**config.mk**
```make
export PLATFORM = asap7
export DESIGN_NAME = multicycle_ctrl
export DESIGN_NICKNAME = d
export VERILOG_FILES = /design/src/rtl/multicycle_ctrl.sv
export SDC_FILE = /design/constraint.sdc
export NUM_CORES = 1
export LEC_CHECK = 0
export ABC_AREA = 1
export BUFFER_PORTS_ARGS = -buffer_cell BUFx2_ASAP7_75t_R
export CAP_MARGIN = 20
export CELL_PAD_IN_SITES_DETAIL_PLACEMENT = 0
export CELL_PAD_IN_SITES_GLOBAL_PLACEMENT = 1
export CORE_MARGIN = 1
export CORE_UTILIZATION = 44
export CORNER = BC
export DETAILED_ROUTE_END_ITERATION = 12
export PLACE_DENSITY = 0.91
export SYNTH_ARGS = -nofsm -noshare
export SYNTH_HDL_FRONTEND = slang
export SYNTH_SLANG_ARGS = --single-unit
```
**constraint.sdc**
```tcl
# times in ps, capacitances in fF
create_clock -name clk -period 392 [get_ports clk]
set_clock_uncertainty 10 [all_clocks]
set_input_delay 58.8 -clock clk [delete_from_list [all_inputs] [get_ports clk]]
set_output_delay 58.8 -clock clk [all_outputs]
set_load 2 [all_outputs]
```
**src/rtl/multicycle_ctrl.sv**
```systemverilog
// Multicycle MIPS sequencer.
// Steps each instruction through FETCH/DECODE/EXEC/MEM/WB over a single shared,
// wait-stated memory port. Outputs are combinational from the state register and
// op/fun. The only input-gated terms are mem_ready in FETCH and zero in BRANCH.
// A bounded wait counter sends the controller to TRAP if memory never answers.
module multicycle_ctrl #(
    parameter int unsigned MEM_TIMEOUT = 15,
    parameter int unsigned CNT_W       = 8
) (
    input  logic       clk,
    input  logic       reset,
    input  logic [5:0] op,
    input  logic [5:0] fun,
    input  logic       zero,
    input  logic       mem_ready,
    output logic       mem_req,
    output logic       mem_we,
    output logic       mem_addr_src,
    output logic       ir_write,
    output logic       pc_write,
    output logic [1:0] pc_src,
    output logic       grf_write,
    output logic [1:0] grf_dst,
    output logic [1:0] grf_wd_src,
    output logic       alu_srcb,
    output logic [2:0] alu_ctrl,
    output logic       sign_src,
    output logic [3:0] state_o,
    output logic       trap
);

    typedef enum logic [3:0] {
        S_FETCH  = 4'd0,
        S_DECODE = 4'd1,
        S_EXEC_R = 4'd2,
        S_EXEC_I = 4'd3,
        S_ADDR   = 4'd4,
        S_MEM_RD = 4'd5,
        S_MEM_WR = 4'd6,
        S_WB_ALU = 4'd7,
        S_WB_MEM = 4'd8,
        S_BRANCH = 4'd9,
        S_JUMP   = 4'd10,
        S_TRAP   = 4'd15
    } state_t;

    typedef enum logic [3:0] {
        I_ADDU = 4'd0,
        I_SUBU = 4'd1,
        I_JR   = 4'd2,
        I_ORI  = 4'd3,
        I_LUI  = 4'd4,
        I_LW   = 4'd5,
        I_SW   = 4'd6,
        I_BEQ  = 4'd7,
        I_J    = 4'd8,
        I_JAL  = 4'd9,
        I_ILL  = 4'd15
    } instr_t;

    localparam logic [2:0] ALU_ADD = 3'b000;
    localparam logic [2:0] ALU_SUB = 3'b001;
    localparam logic [2:0] ALU_OR  = 3'b010;

    localparam logic [CNT_W-1:0] CNT_ZERO = {CNT_W{1'b0}};
    localparam logic [CNT_W-1:0] CNT_ONE  = CNT_W'(1);
    // Last wait cycle allowed: the MEM_TIMEOUT-th consecutive wait traps.
    localparam logic [CNT_W-1:0] CNT_LAST = CNT_W'(MEM_TIMEOUT) - CNT_ONE;

    // Classify the instruction register contents; anything unknown is illegal.
    function automatic instr_t decode(input logic [5:0] op_v, input logic [5:0] fun_v);
        instr_t res;
        case (op_v)
            6'h00: begin
                case (fun_v)
                    6'h21:   res = I_ADDU;
                    6'h23:   res = I_SUBU;
                    6'h08:   res = I_JR;
                    default: res = I_ILL;
                endcase
            end
            6'h0d:   res = I_ORI;
            6'h0f:   res = I_LUI;
            6'h23:   res = I_LW;
            6'h2b:   res = I_SW;
            6'h04:   res = I_BEQ;
            6'h02:   res = I_J;
            6'h03:   res = I_JAL;
            default: res = I_ILL;
        endcase
        return res;
    endfunction

    state_t           state_r;
    state_t           state_next_s;
    logic [CNT_W-1:0] wait_cnt_r;
    logic [CNT_W-1:0] wait_cnt_next_s;
    instr_t           instr_s;
    logic             wait_last_s;

    assign instr_s     = decode(op, fun);
    assign wait_last_s = (wait_cnt_r >= CNT_LAST);

    // State and wait-counter registers with synchronous active-low reset.
    always_ff @(posedge clk) begin
        if (!reset) begin
            state_r    <= S_FETCH;
            wait_cnt_r <= CNT_ZERO;
        end else begin
            state_r    <= state_next_s;
            wait_cnt_r <= wait_cnt_next_s;
        end
    end

    // Next-state and wait-counter logic; the counter only runs while stalled in a memory state.
    always_comb begin
        state_next_s    = state_r;
        wait_cnt_next_s = CNT_ZERO;
        case (state_r)
            S_FETCH, S_MEM_RD, S_MEM_WR: begin
                if (mem_ready) begin
                    if (state_r == S_FETCH) begin
                        state_next_s = S_DECODE;
                    end else if (state_r == S_MEM_RD) begin
                        state_next_s = S_WB_MEM;
                    end else begin
                        state_next_s = S_FETCH;
                    end
                end else if (wait_last_s) begin
                    state_next_s = S_TRAP;
                end else begin
                    state_next_s    = state_r;
                    wait_cnt_next_s = wait_cnt_r + CNT_ONE;
                end
            end
            S_DECODE: begin
                case (instr_s)
                    I_ADDU, I_SUBU:    state_next_s = S_EXEC_R;
                    I_ORI, I_LUI:      state_next_s = S_EXEC_I;
                    I_LW, I_SW:        state_next_s = S_ADDR;
                    I_BEQ:             state_next_s = S_BRANCH;
                    I_J, I_JAL, I_JR:  state_next_s = S_JUMP;
                    default:           state_next_s = S_TRAP;
                endcase
            end
            S_EXEC_R, S_EXEC_I: state_next_s = S_WB_ALU;
            S_ADDR: begin
                if (instr_s == I_LW) begin
                    state_next_s = S_MEM_RD;
                end else if (instr_s == I_SW) begin
                    state_next_s = S_MEM_WR;
                end else begin
                    state_next_s = S_TRAP;
                end
            end
            S_WB_ALU, S_WB_MEM, S_BRANCH, S_JUMP: state_next_s = S_FETCH;
            S_TRAP:  state_next_s = S_TRAP;
            default: state_next_s = S_TRAP;
        endcase
    end

    // Output decode; everything is forced low while reset is asserted.
    always_comb begin
        mem_req      = 1'b0;
        mem_we       = 1'b0;
        mem_addr_src = 1'b0;
        ir_write     = 1'b0;
        pc_write     = 1'b0;
        pc_src       = 2'b00;
        grf_write    = 1'b0;
        grf_dst      = 2'b00;
        grf_wd_src   = 2'b00;
        alu_srcb     = 1'b0;
        alu_ctrl     = ALU_ADD;
        sign_src     = 1'b0;
        state_o      = 4'd0;
        trap         = 1'b0;
        if (!reset) begin
            state_o = 4'd0;
        end else begin
            state_o = state_r;
            case (state_r)
                S_FETCH: begin
                    mem_req = 1'b1;
                    if (mem_ready) begin
                        ir_write = 1'b1;
                        pc_write = 1'b1;
                    end else begin
                        ir_write = 1'b0;
                    end
                end
                S_DECODE: begin
                    trap = 1'b0;
                end
                S_EXEC_R, S_EXEC_I, S_WB_ALU: begin
                    // ALU select lines stay valid through write-back.
                    if (instr_s == I_SUBU) begin
                        alu_ctrl = ALU_SUB;
                    end else if (instr_s == I_ORI || instr_s == I_LUI) begin
                        alu_srcb = 1'b1;
                        alu_ctrl = ALU_OR;
                    end else begin
                        alu_ctrl = ALU_ADD;
                    end
                    if (state_r == S_WB_ALU) begin
                        grf_write  = 1'b1;
                        grf_dst    = (op == 6'h00) ? 2'b01 : 2'b00;
                        grf_wd_src = (instr_s == I_LUI) ? 2'b10 : 2'b00;
                    end else begin
                        grf_write = 1'b0;
                    end
                end
                S_ADDR, S_MEM_RD, S_MEM_WR: begin
                    alu_srcb = 1'b1;
                    alu_ctrl = ALU_ADD;
                    sign_src = 1'b1;
                    if (state_r != S_ADDR) begin
                        mem_req      = 1'b1;
                        mem_addr_src = 1'b1;
                        mem_we       = (state_r == S_MEM_WR);
                    end else begin
                        mem_req = 1'b0;
                    end
                end
                S_WB_MEM: begin
                    grf_write  = 1'b1;
                    grf_wd_src = 2'b01;
                end
                S_BRANCH: begin
                    alu_ctrl = ALU_SUB;
                    sign_src = 1'b1;
                    pc_write = zero;
                    pc_src   = 2'b01;
                end
                S_JUMP: begin
                    pc_write = 1'b1;
                    if (instr_s == I_JR) begin
                        pc_src = 2'b11;
                    end else begin
                        pc_src = 2'b10;
                    end
                    if (instr_s == I_JAL) begin
                        // PC already holds PC+4, so it is the link value.
                        grf_write  = 1'b1;
                        grf_dst    = 2'b10;
                        grf_wd_src = 2'b11;
                    end else begin
                        grf_write = 1'b0;
                    end
                end
                S_TRAP:  trap = 1'b1;
                default: trap = 1'b1;
            endcase
        end
    end

endmodule

```
## After elaboration in Yosys (flattened, before gate mapping)

Memory sizes are Yosys's and may differ from the RTL's.
Index checks and enable logic that the tools add are counted.

| storage, ports and cells | value |
|---|---|
| bits in registers | 12 |
| ROM bits | 64 |
| output and inout bits | 22 |
| memories | 1 |

Memory list:

| name | depth | width | rd ports | clocked after memory_dff | write ports | line | text |
|---|---|---|---|---|---|---|---|
| (name not given) | 16 | 4 | 1 | 0 | 0 | 137 | `case (instr_s)` |

| cells by class | value |
|---|---|
| add/sub/neg operators | 1 |
| $lt $le $gt $ge | 1 |
| equal/unequal tests | 29 |
| multiplexer cells | 52 |
| bitwise gates (word level) | 2 |
| reductions and logical operators | 11 |

Operators by type and width:

| operator | number |
|---|---|
| 4-bit one-hot mux with 8 select lines | 1 |
| 4-bit by 3-bit equality test with 1-bit output, second input constant | 7 |
| 4-bit 2-to-1 mux | 7 |
| 6-bit equality test, second input constant | 4 |
| 1-bit 2-to-1 mux | 24 |
| 2-bit 2-to-1 mux | 10 |
| 4-bit one-hot mux with 5 select lines | 1 |
| 6-bit by 4-bit equality test with 1-bit output, second input constant | 3 |
| 4-bit by 2-bit equality test with 1-bit output, second input constant | 4 |
| 4-bit equality test, second input constant | 4 |
| 6-bit by 2-bit equality test with 1-bit output, second input constant | 2 |
| 2-bit one-hot mux with 2 select lines | 3 |
| 4-bit one-hot mux with 3 select lines | 1 |
| 4-bit OR reduction | 3 |
| 11-bit OR reduction | 1 |
| 3-bit OR reduction | 3 |
| 8-bit by 1-bit adder with 8-bit output, second input constant | 1 |
| 4-bit by 1-bit equality test with 1-bit output, second input constant | 2 |
| 8-bit by 4-bit >= comparator with 1-bit output, second input constant | 1 |
| 6-bit by 3-bit equality test with 1-bit output, second input constant | 1 |
| 6-bit zero test | 1 |
| 1-bit one-hot mux with 3 select lines | 2 |
| 2-bit one-hot mux with 3 select lines | 1 |
| 4-bit zero test | 1 |
| 6 further kinds | 8 |

## Longest topological paths before layout

Gate-level depths: netlist (run 1).

| logic depth | value |
|---|---|
| depth in word-level cells | 9 |
| gate-level depth with buffers | 12 |
| depth with buffers taken out | 12 |

## Worst setup path after synthesis (run 1)

No wires, ideal clock.

| path | value |
|---|---|
| path type | in2out |
| from | input port op[3] |
| to | output port pc_src[0] |
| arrival | 206.1 ps |
| path slack | 117.1 ps |
| stages | 12 |
| cells stage by stage | BUFx6f NOR2x2 INVx2 NOR2x2 NAND2x2 NOR2x2 NOR2x1 INVx2 NOR2x1 NAND2x1 NOR2x1 AO21x2 |

| on the way | value |
|---|---|
| cells in the longest elaborated chain, start to end | 6 |
| elaborated cells on any way between the ends | 13 |
| classes of those cells | 8 x eq/ne; 4 x mux; 1 x reduce/logical |

Ends and longest elaborated chain:

| item | line | text |
|---|---|---|
| from (decl) | 12 | `input logic [5:0] op,` |
| 6-bit by 2-bit equality test with 1-bit output, or another cell as far along | 73 | `case (op_v)` |
| 4-bit one-hot mux with 8 select lines (*) | 73 |  |
| 4-bit by 2-bit equality test with 1-bit output (*) | 237 | `if (instr_s == I_JR) begin` |
| 1-bit 2-to-1 mux (*) | 237 |  |
| 2-bit one-hot mux with 2 select lines (*) | 182 | `case (state_r)` |
| 2-bit 2-to-1 mux (*) | 178 | `if (!reset) begin` |
| to (decl) | 21 | `output logic [1:0] pc_src,` |

Mark *: on every way between the ends. The rest lies on a longest branch, timed or not.

## Worst setup path after layout (run 1)

| path | value |
|---|---|
| from | input port op[4] |
| to | output port pc_src[0] |

Same word-level chain as after synthesis.

==> impl_metrics.yaml, run 1 <==
synth:
  yosysMostFrequentCell: "NOR2x1"
  synth_area_leaders: "DFFHQNx1, NOR2x1, NAND2x1"
  ys_seq_area_frac: 0.170
  synth.distinct_cells: 29
  ys.flop_type: "DFFHQNx1"
  yosysWarnings: 1
  synth_top_area_share: 0.170
  ys_top_cells_by_count: "NOR2x1, INVx1, NAND2x1"
  netlist_instances: 197
  ys_async_sr_fraction: 0
  synth.cell_area_sq_um: 20.6
  synth_area_leader_cell: "DFFHQNx1"
  ys_ff_latch: 12
  syn_avg_cell_area_sq_um: 0.104
worst_setup_path:
  cp.arrival_ps: 240
  start_kind: "input port"
  crit_path_end_kind: "output pin"
  critPathRequiredTime_ps: 323
  cp_common_cell: "NOR2x1"
  cpPeakStageDelay_ps: 21
  crit_type: "input port to output pin"
  crit_slowest_cell: "NOR2x1"
  cp_max_fo: 6
  r2r_slack_ps: 162
  crit_chain: "BUFx2 > NOR2x2 > NAND2x1 > AOI21x1 > AOI21x1 > NOR2x1 > INVx2 > NOR2x1 > NAND2x1 > NOR2x1 > AO21x2 > BUFx2"
power:
  swShare: 0.459
  intPower_uw: 151
  clock_power_share: 0.115
  power.switching_uw: 128
  max-vdd-ir-drop_mv: 2.13
  pwr-share-seq: 0.272
  pwr-share-comb: 0.614
  powerDensity_nw_per_um2: 11400
  p_leak_nw: 14.8
finish:
  stdcell_count: 284
  areaGrowthSynthToFinish_pct: 18.6
  final_nets: 251
  regArea_sq_um: 3.50
  diodes: 0
  drive_gt1_frac: 0.338
  multi_input_area_sq_um: 14.6
  final_cell_area_sq_um: 24.4
  fillers: 290
timing:
  drv_slew: 0
  finalCriticalPeriod_ps: 309
  setup_viol: 0
  tightest_slew_ps: 55.6
  slew_headroom: 0.826
  period_share: 0.789
  fin_ws_ps: 82.9
  fmax_ghz: 3.23
  tns_ps: 0
  final_hold_viol_count: 0
  rsz0062_at_grt: "false"
worst_hold_path:
  hold_path_class: "flip-flop to flip-flop"
drt:
  drt-initial-drc-count: 8
  drtAntennaViolNets: 0
  drc: 0
  num_vias: 1643
  avgRoutedWirePerCell_um: 1.35
  drtPass1Iterations: 2
  m2Wirelength_um: 155
  wl_m3_um: 184
  wl_m4_um: 31
  viasPerCell: 5.79
  drt_wl_total_um: 383
place:
  place_area_sq_um: 24.1
  port_buffers: 36
  pre_cts_ws_ps: 83.6
  dp.cells: 280
  hpwl_um: 338
  gp_congestion: 0.520
global_routing:
  grt_max_degree: 18
  grt_pass1_wl_um: 636
  overflow: 0
  first_global_vias: 1530
  globalRouteTotalUtil: 0.0617
job:
  maxCapViolCount: 0
floorplan:
  die_area_sq_um: 78.1
  fp.dieW_um: 8.84
  start_util: 0.448
  die_h_um: 8.84
  core_region_area_sq_um: 45.9
  rows: 25
  pin_count: 38
clocking:
  numCtsBuffers: 3
  htreeDepth: 1
  clockRootBuffer: "BUFx2"
  cts_tree: "built"
  clock_latency_ps: 30
  clockBufferDepth: 2
  cts-resized-gates: 0
  holdBufCountCts: 0
  cts.sinks: 12
  post-cts-setup-buffers: 0
  path_clk_slew_ps: 17
status:
  outcome: "completed"
==> cell usage in the layout (no fill, tap or decap), types with 3 or more instances in the layout <==
master,instances
AND3x1,15
AO21x2,3
DFFHQNx1,12
AND2x2,9
NOR2x1,32
INVx1,26
AOI21x1,8
INVx2,7
AO21x1,9
NOR2x2,6
OA211x2,3
NAND3x1,6
NAND2x2,3
TIELOx1,5
BUFx2,39
OAI21x1,7
OA21x2,6
NAND2x1,23
==> layer usage <==
metal / track usage / part of all wire
M6: 0 / 0
M4: 0.0224 / 0.081
M2: 0.136 / 0.40
M3: 0.126 / 0.48
M7: 0 / 0
M5: 0.0123 / 0.031
==> cells by family (layout without fill, tap and decap cells) <==
kind of cell | Yosys count | in the layout | synth area share
buffers and inverters | 41 | 74 | 0.117
AND/OR/NAND/NOR | 103 | 103 | 0.496
AO/OA/AOI/OAI | 40 | 40 | 0.215
other | 1 | 5 | 0.00213
flip-flops | 12 | 12 | 0.170
==> sequential cells by signal, indices dropped and copies added, names as in the netlist <==
signal,count
wait_cnt_r,8
state_r,4
==> power groups by stage <==
| stage | Sequential (mW) | Clock [mW] | Combinational (mW) |
|---|---|---|---|
| 5_1_grt | 0.0765 | 0.0337 | 0.179 |
| 6_report | 0.0758 | 0.0320 | 0.171 |
| 3_5_place_dp | 0.0773 | 0 | 0.171 |
| 3_3_place_gp | 0.0774 | 0 | 0.172 |
| 4_1_cts | 0.0756 | 0.0324 | 0.172 |
| 2_1_floorplan | 0.0684 | 0 | 0.157 |
==> critical path: cells and delay by family <==
kind	cells	cell delay [ps]
AND/OR/NAND/NOR	6	86
AO/OA/AOI/OAI	3	48
buffers and inverters	3	44
==> worst paths after layout <==
kind / from / to / cells past startpoint
max reg2reg: state_r[2] / state_r[1] / 10
max: op[4] / pc_src[0] / 12
min reg2reg: wait_cnt_r[1] / wait_cnt_r[1] / 2
min: wait_cnt_r[1] / wait_cnt_r[1] / 2
==> stage by stage <==
step	total power, mW	hold slack (ps)	utilization
after global placement	0.249	37.0	0.524
after CTS	0.280	37.7	0.531
after detailed placement	0.249	37.6	0.524
final	0.279	37.8	0.531
after global routing	0.289	38.9	0.531
after floorplan	0.226	35.5	-
==> layout make-up <==
cell class	count	area share
multi-input cells	143	0.600
flip-flops and latches	12	0.143
repair buffers	36	0.108
inverters	34	0.0669
well taps	50	0.0598
clock buffers	4	0.0137
tie cells	5	0.00897
(Power assumes the default switching activity.)
==> run 2, diff against run 1 <==
Settings changed: ABC_AREA 1 to 0, CORE_UTILIZATION 44 to 41, PLACE_DENSITY 0.91 to 0.86.
Clock period 392 ps to 309 ps, I/O delays scaled along.
==> impl_metrics.yaml, run 2 <==
status:
  outcome: "completed"
synth:
  synth_top_area_share: 0.174
  synth_area_leaders: "DFFHQNx1, AND3x1, AND4x1"
  synth_area_leader_cell: "DFFHQNx1"
  ys_top_cells_by_count: "AND3x1, INVx1, AND2x2"
  syn_avg_cell_area_sq_um: 0.111
  ys.flop_type: "DFFHQNx1"
  yosysWarnings: 1
  synth.distinct_cells: 36
  ys_async_sr_fraction: 0
  netlist_instances: 181
  ys_seq_area_frac: 0.174
  synth.cell_area_sq_um: 20.1
  ys_ff_latch: 12
worst_setup_path:
  cp.arrival_ps: 227
  reg2regPathDepth: 6
  crit_path_end_kind: "output pin"
  cp-startpoint: "op[2]"
  rr_startpoint: "state_r[0]"
  r2r-end: "state_r[3]"
  crit_type: "input port to output pin"
  start_kind: "input port"
  r2r_slack_ps: 79
  critPathRequiredTime_ps: 253
  cp_max_fo: 12
job:
  maxCapViolCount: 0
clocking:
  cts.sinks: 12
  htreeDepth: 1
  cts_tree: "built"
  numCtsBuffers: 3
  clockRootBuffer: "BUFx2"
  clockBufferDepth: 2
  cts-resized-gates: 0
  holdBufCountCts: 0
  clock_latency_ps: 29
  path_clk_slew_ps: 15
  post-cts-setup-buffers: 0
floorplan:
  die_h_um: 9.00
  core_region_area_sq_um: 47.0
  start_util: 0.427
  rows: 25
  pin_count: 38
  fp.dieW_um: 9.00
  die_area_sq_um: 80.9
timing:
  rsz0062_at_grt: "false"
  period_share: 0.917
  drv_slew: 0
  slew_headroom: 0.765
  final_hold_viol_count: 0
  finalCriticalPeriod_ps: 283
  fmax_ghz: 3.53
  tns_ps: 0
  setup_viol: 0
  tightest_slew_ps: 75.1
power:
  max-vdd-ir-drop_mv: 3.37
  p_leak_nw: 14.9
  powerDensity_nw_per_um2: 16100
finish:
  diodes: 0
  regArea_sq_um: 3.50
  stdcell_count: 264
  final_common_cell: "BUFx2"
  final_nets: 232
  top_register: "wait_cnt_r"
  drive_gt1_frac: 0.416
  largest_registers: "wait_cnt_r x8, state_r x4"
  areaGrowthSynthToFinish_pct: 17.4
  multi_input_area_sq_um: 14.4
  largest_reg_flops: 8
  most-common-layout-cells: "BUFx2, INVx1, AND3x1"
  fillers: 279
global_routing:
  globalRouteTotalUtil: 0.0668
  grt_pass1_wl_um: 714
  overflow: 0
  grt_max_degree: 19
  first_global_vias: 1615
drt:
  viasPerCell: 6.59
  drtPass1Iterations: 4
  drc: 0
  num_vias: 1741
  drt-initial-drc-count: 23
  drt_wl_total_um: 427
  drtAntennaViolNets: 0
  avgRoutedWirePerCell_um: 1.62
worst_hold_path:
  min_path_cells: 2
  hold_start: "reset"
  min_to: "wait_cnt_r[2]"
  hold_path_class: "input port to flip-flop"
place:
  dp.cells: 261
  port_buffers: 36
  hpwl_um: 344
  gp_congestion: 0.521
## run 2: cells by family (layout without fill, tap and decap cells)
kind of cell | count (synthesis) | after routing | synth area share
and+or+nand+nor | 91 | 91 | 0.438
xor gates and xnor gates | 4 | 4 | 0.0320
other | 1 | 5 | 0.00218
buffers and inverters | 31 | 60 | 0.104
DFF | 12 | 12 | 0.174
AOI/OAI and AO/OA | 41 | 41 | 0.243
adders and majority gates | 1 | 1 | 0.00654
## run 2: worst max path at each step
stage	end	slack, ps	cells after the start
6_report	pc_src[0]	26	8
5_1_grt	pc_src[0]	22	8
4_1_cts	pc_src[0]	28	8
3_5_place_dp	pc_src[0]	28	8
3_3_place_gp	pc_src[0]	32	8
2_1_floorplan	pc_src[0]	56	7
## run 2: layout make-up
cell class / count / area share
clock buffer: 3 / 0.00929
inverter: 17 / 0.0316
multi-input combinational: 137 / 0.613
sequential: 12 / 0.149
tap: 50 / 0.0619
tie: 5 / 0.00929
timing repair buffer: 40 / 0.126
## run 2: through the flow
step | util | cell area (sq um) | hold WS [ps] | power [mW] | setup slack [ps]
floorplan | - | 20.2 | 33.6 | 0.315 | 56.4
finish | 0.501 | 23.5 | 36.4 | 0.380 | 25.6
global route | 0.501 | 23.5 | 33.8 | 0.394 | 22.2
detailed placement | 0.496 | 23.3 | 35.5 | 0.351 | 27.7
global placement | 0.496 | 23.3 | 35.2 | 0.351 | 31.6
CTS | 0.501 | 23.5 | 34.3 | 0.380 | 28.0
## run 2: worst max-delay path, stage by stage
cell and delay, ps:
BUFx2 23, NOR2x1 20, AND4x1 30, AO221x1 34
AND3x1 24, AND4x1 22, AO21x1 12, BUFx2 15
## run 2: power breakdown
part | internal, mW | switching [mW] | leakage [nW]
Combinational | 0.129 | 0.130 | 12.8
Clock | 0.0131 | 0.0171 | 0.130
Sequential | 0.0745 | 0.0160 | 1.90
## run 2: routing by layer
layer  track usage  up-vias  wire (um)
M5          0.0132        0         12
M6               0        0          0
M7               0        -          0
M2           0.161      911        182
M3           0.128       92        191
M4          0.0205       16         41
M1               -      722          -
==> run 3, diff against run 2 <==
==> constraint.sdc (replaced) <==
# times in ps, capacitances in fF
create_clock -name clk -period 309 [get_ports clk]
set_clock_uncertainty 10 [all_clocks]
set_input_delay 15.45 -clock clk [delete_from_list [all_inputs] [get_ports clk]]
set_output_delay 15.45 -clock clk [all_outputs]
set_load 2 [all_outputs]
==> impl_metrics.yaml, run 3 (same netlist as run 2, synthesis figures left out) <==
status:
  outcome: "completed"
drt:
  drtAntennaViolNets: 0
  drc: 0
  drt-initial-drc-count: 32
  drt_wl_total_um: 415
  drtPass1Iterations: 3
  avgRoutedWirePerCell_um: 1.58
  num_vias: 1751
  viasPerCell: 6.68
clocking:
  post-cts-setup-buffers: 0
  cts.sinks: 12
  clockBufferDepth: 2
  clock_latency_ps: 30
  holdBufCountCts: 0
  numCtsBuffers: 3
  htreeDepth: 1
  cts_tree: "built"
  cts-resized-gates: 0
  path_clk_slew_ps: 18
  clockRootBuffer: "BUFx2"
worst_hold_path:
  hold_start: "reset"
  hold_path_class: "input port to flip-flop"
  min_path_cells: 2
  min_to: "wait_cnt_r[3]"
finish:
  diodes: 0
  areaGrowthSynthToFinish_pct: 16.6
  most-common-layout-cells: "BUFx2, INVx1, AND3x1"
  top_register: "wait_cnt_r"
  final_common_cell: "BUFx2"
  drive_gt1_frac: 0.410
  largest_registers: "wait_cnt_r x8, state_r x4"
  final_core_util: 0.498
  final_nets: 229
  largest_reg_flops: 8
  fillers: 268
job:
  maxCapViolCount: 0
timing:
  rsz0062_at_grt: "false"
  period_share: 0.858
  tns_ps: 0
  fmax_ghz: 3.77
  setup_viol: 0
  slew_headroom: 0.765
  tightest_slew_ps: 75.3
  finalCriticalPeriod_ps: 265
  drv_slew: 0
  final_hold_viol_count: 0
floorplan:
  core_region_area_sq_um: 47.0
  die_h_um: 9.00
  rows: 25
  fp.dieW_um: 9.00
  start_util: 0.427
  die_area_sq_um: 80.9
  pin_count: 38
global_routing:
  first_global_vias: 1594
  grt_max_degree: 19
  grt_pass1_wl_um: 689
  overflow: 0
  globalRouteTotalUtil: 0.0651
worst_setup_path:
  cp_max_fo: 9
  start_kind: "flip-flop"
  crit_slowest_cell: "DFFHQNx1"
  crit_type: "flip-flop to output pin"
  cpPeakStageDelay_ps: 62
  critPathRequiredTime_ps: 284
  r2r_slack_ps: 77
  reg2regPathDepth: 6
  cp.arrival_ps: 240
  r2r-end: "state_r[3]"
  crit_path_end_kind: "output pin"
  rr_startpoint: "state_r[2]"
  crit_chain: "INVx1 > NAND2x1 > AND4x1 > AND5x1 > AO21x1 > BUFx2"
place:
  gp_congestion: 0.532
  port_buffers: 36
  hpwl_um: 340
power:
  max-vdd-ir-drop_mv: 3.43
  powerDensity_nw_per_um2: 16400
  power_uw: 384
  p_leak_nw: 14.7
[run 3: metal layers]
metal | wire (um) | vias up | track usage
M7 | 0 | - | 0
M3 | 194 | 115 | 0.125
M5 | 11 | 0 | 0.0165
M2 | 158 | 903 | 0.155
M1 | - | 717 | -
M4 | 50 | 16 | 0.0184
M6 | 0 | 0 | 0
[run 3: worst max-delay path by stage]
stage | cells after the start | from | endpoint | slack, ps
detailed placement | 6 | state_r[2] | state_r[3] | 73
floorplan | 6 | state_r[1] | state_r[3] | 101
global route | 6 | state_r[2] | alu_srcb | 32
CTS | 6 | state_r[2] | alu_srcb | 45
global placement | 6 | state_r[2] | state_r[3] | 77
finish | 6 | state_r[2] | alu_srcb | 44
[run 3: layout make-up]
class,count,area (sq um),share of cell area
inverter,17,0.744,0.0318
multi-input combinational,137,14.4,0.617
tap,50,1.46,0.0623
sequential,12,3.50,0.150
tie,5,0.219,0.00935
timing repair buffer,37,2.71,0.116
clock buffer,4,0.335,0.0143
[run 3: metrics by stage]
stage               std cells  hold WS [ps]  setup slack (ps)  cell area (sq um)
global placement          258          35.3              77.5               23.1
CTS                       262         0.847              44.6               23.4
floorplan                 185          26.8               101               20.2
global route              262          1.05              32.4               23.4
detailed placement        258          35.2              73.0               23.1
finish                    262          1.19              43.8               23.4
[run 3: power by group]
part / total [mW] / switching (mW) / internal, mW / leakage (nW)
Sequential: 0.102 / 0.0275 / 0.0744 / 1.90
Clock: 0.0411 / 0.0203 / 0.0208 / 0.217
Combinational: 0.241 / 0.117 / 0.124 / 12.6
[run 3: worst max-delay path: cells and delay by family (launching register included)]
| family | cells | cell delay, ps |
|---|---|---|
| buffers and inverters | 2 | 50 |
| and+or+nand+nor | 3 | 84 |
| DFF | 1 | 62 |
| AOI/OAI and AO/OA | 1 | 13 |
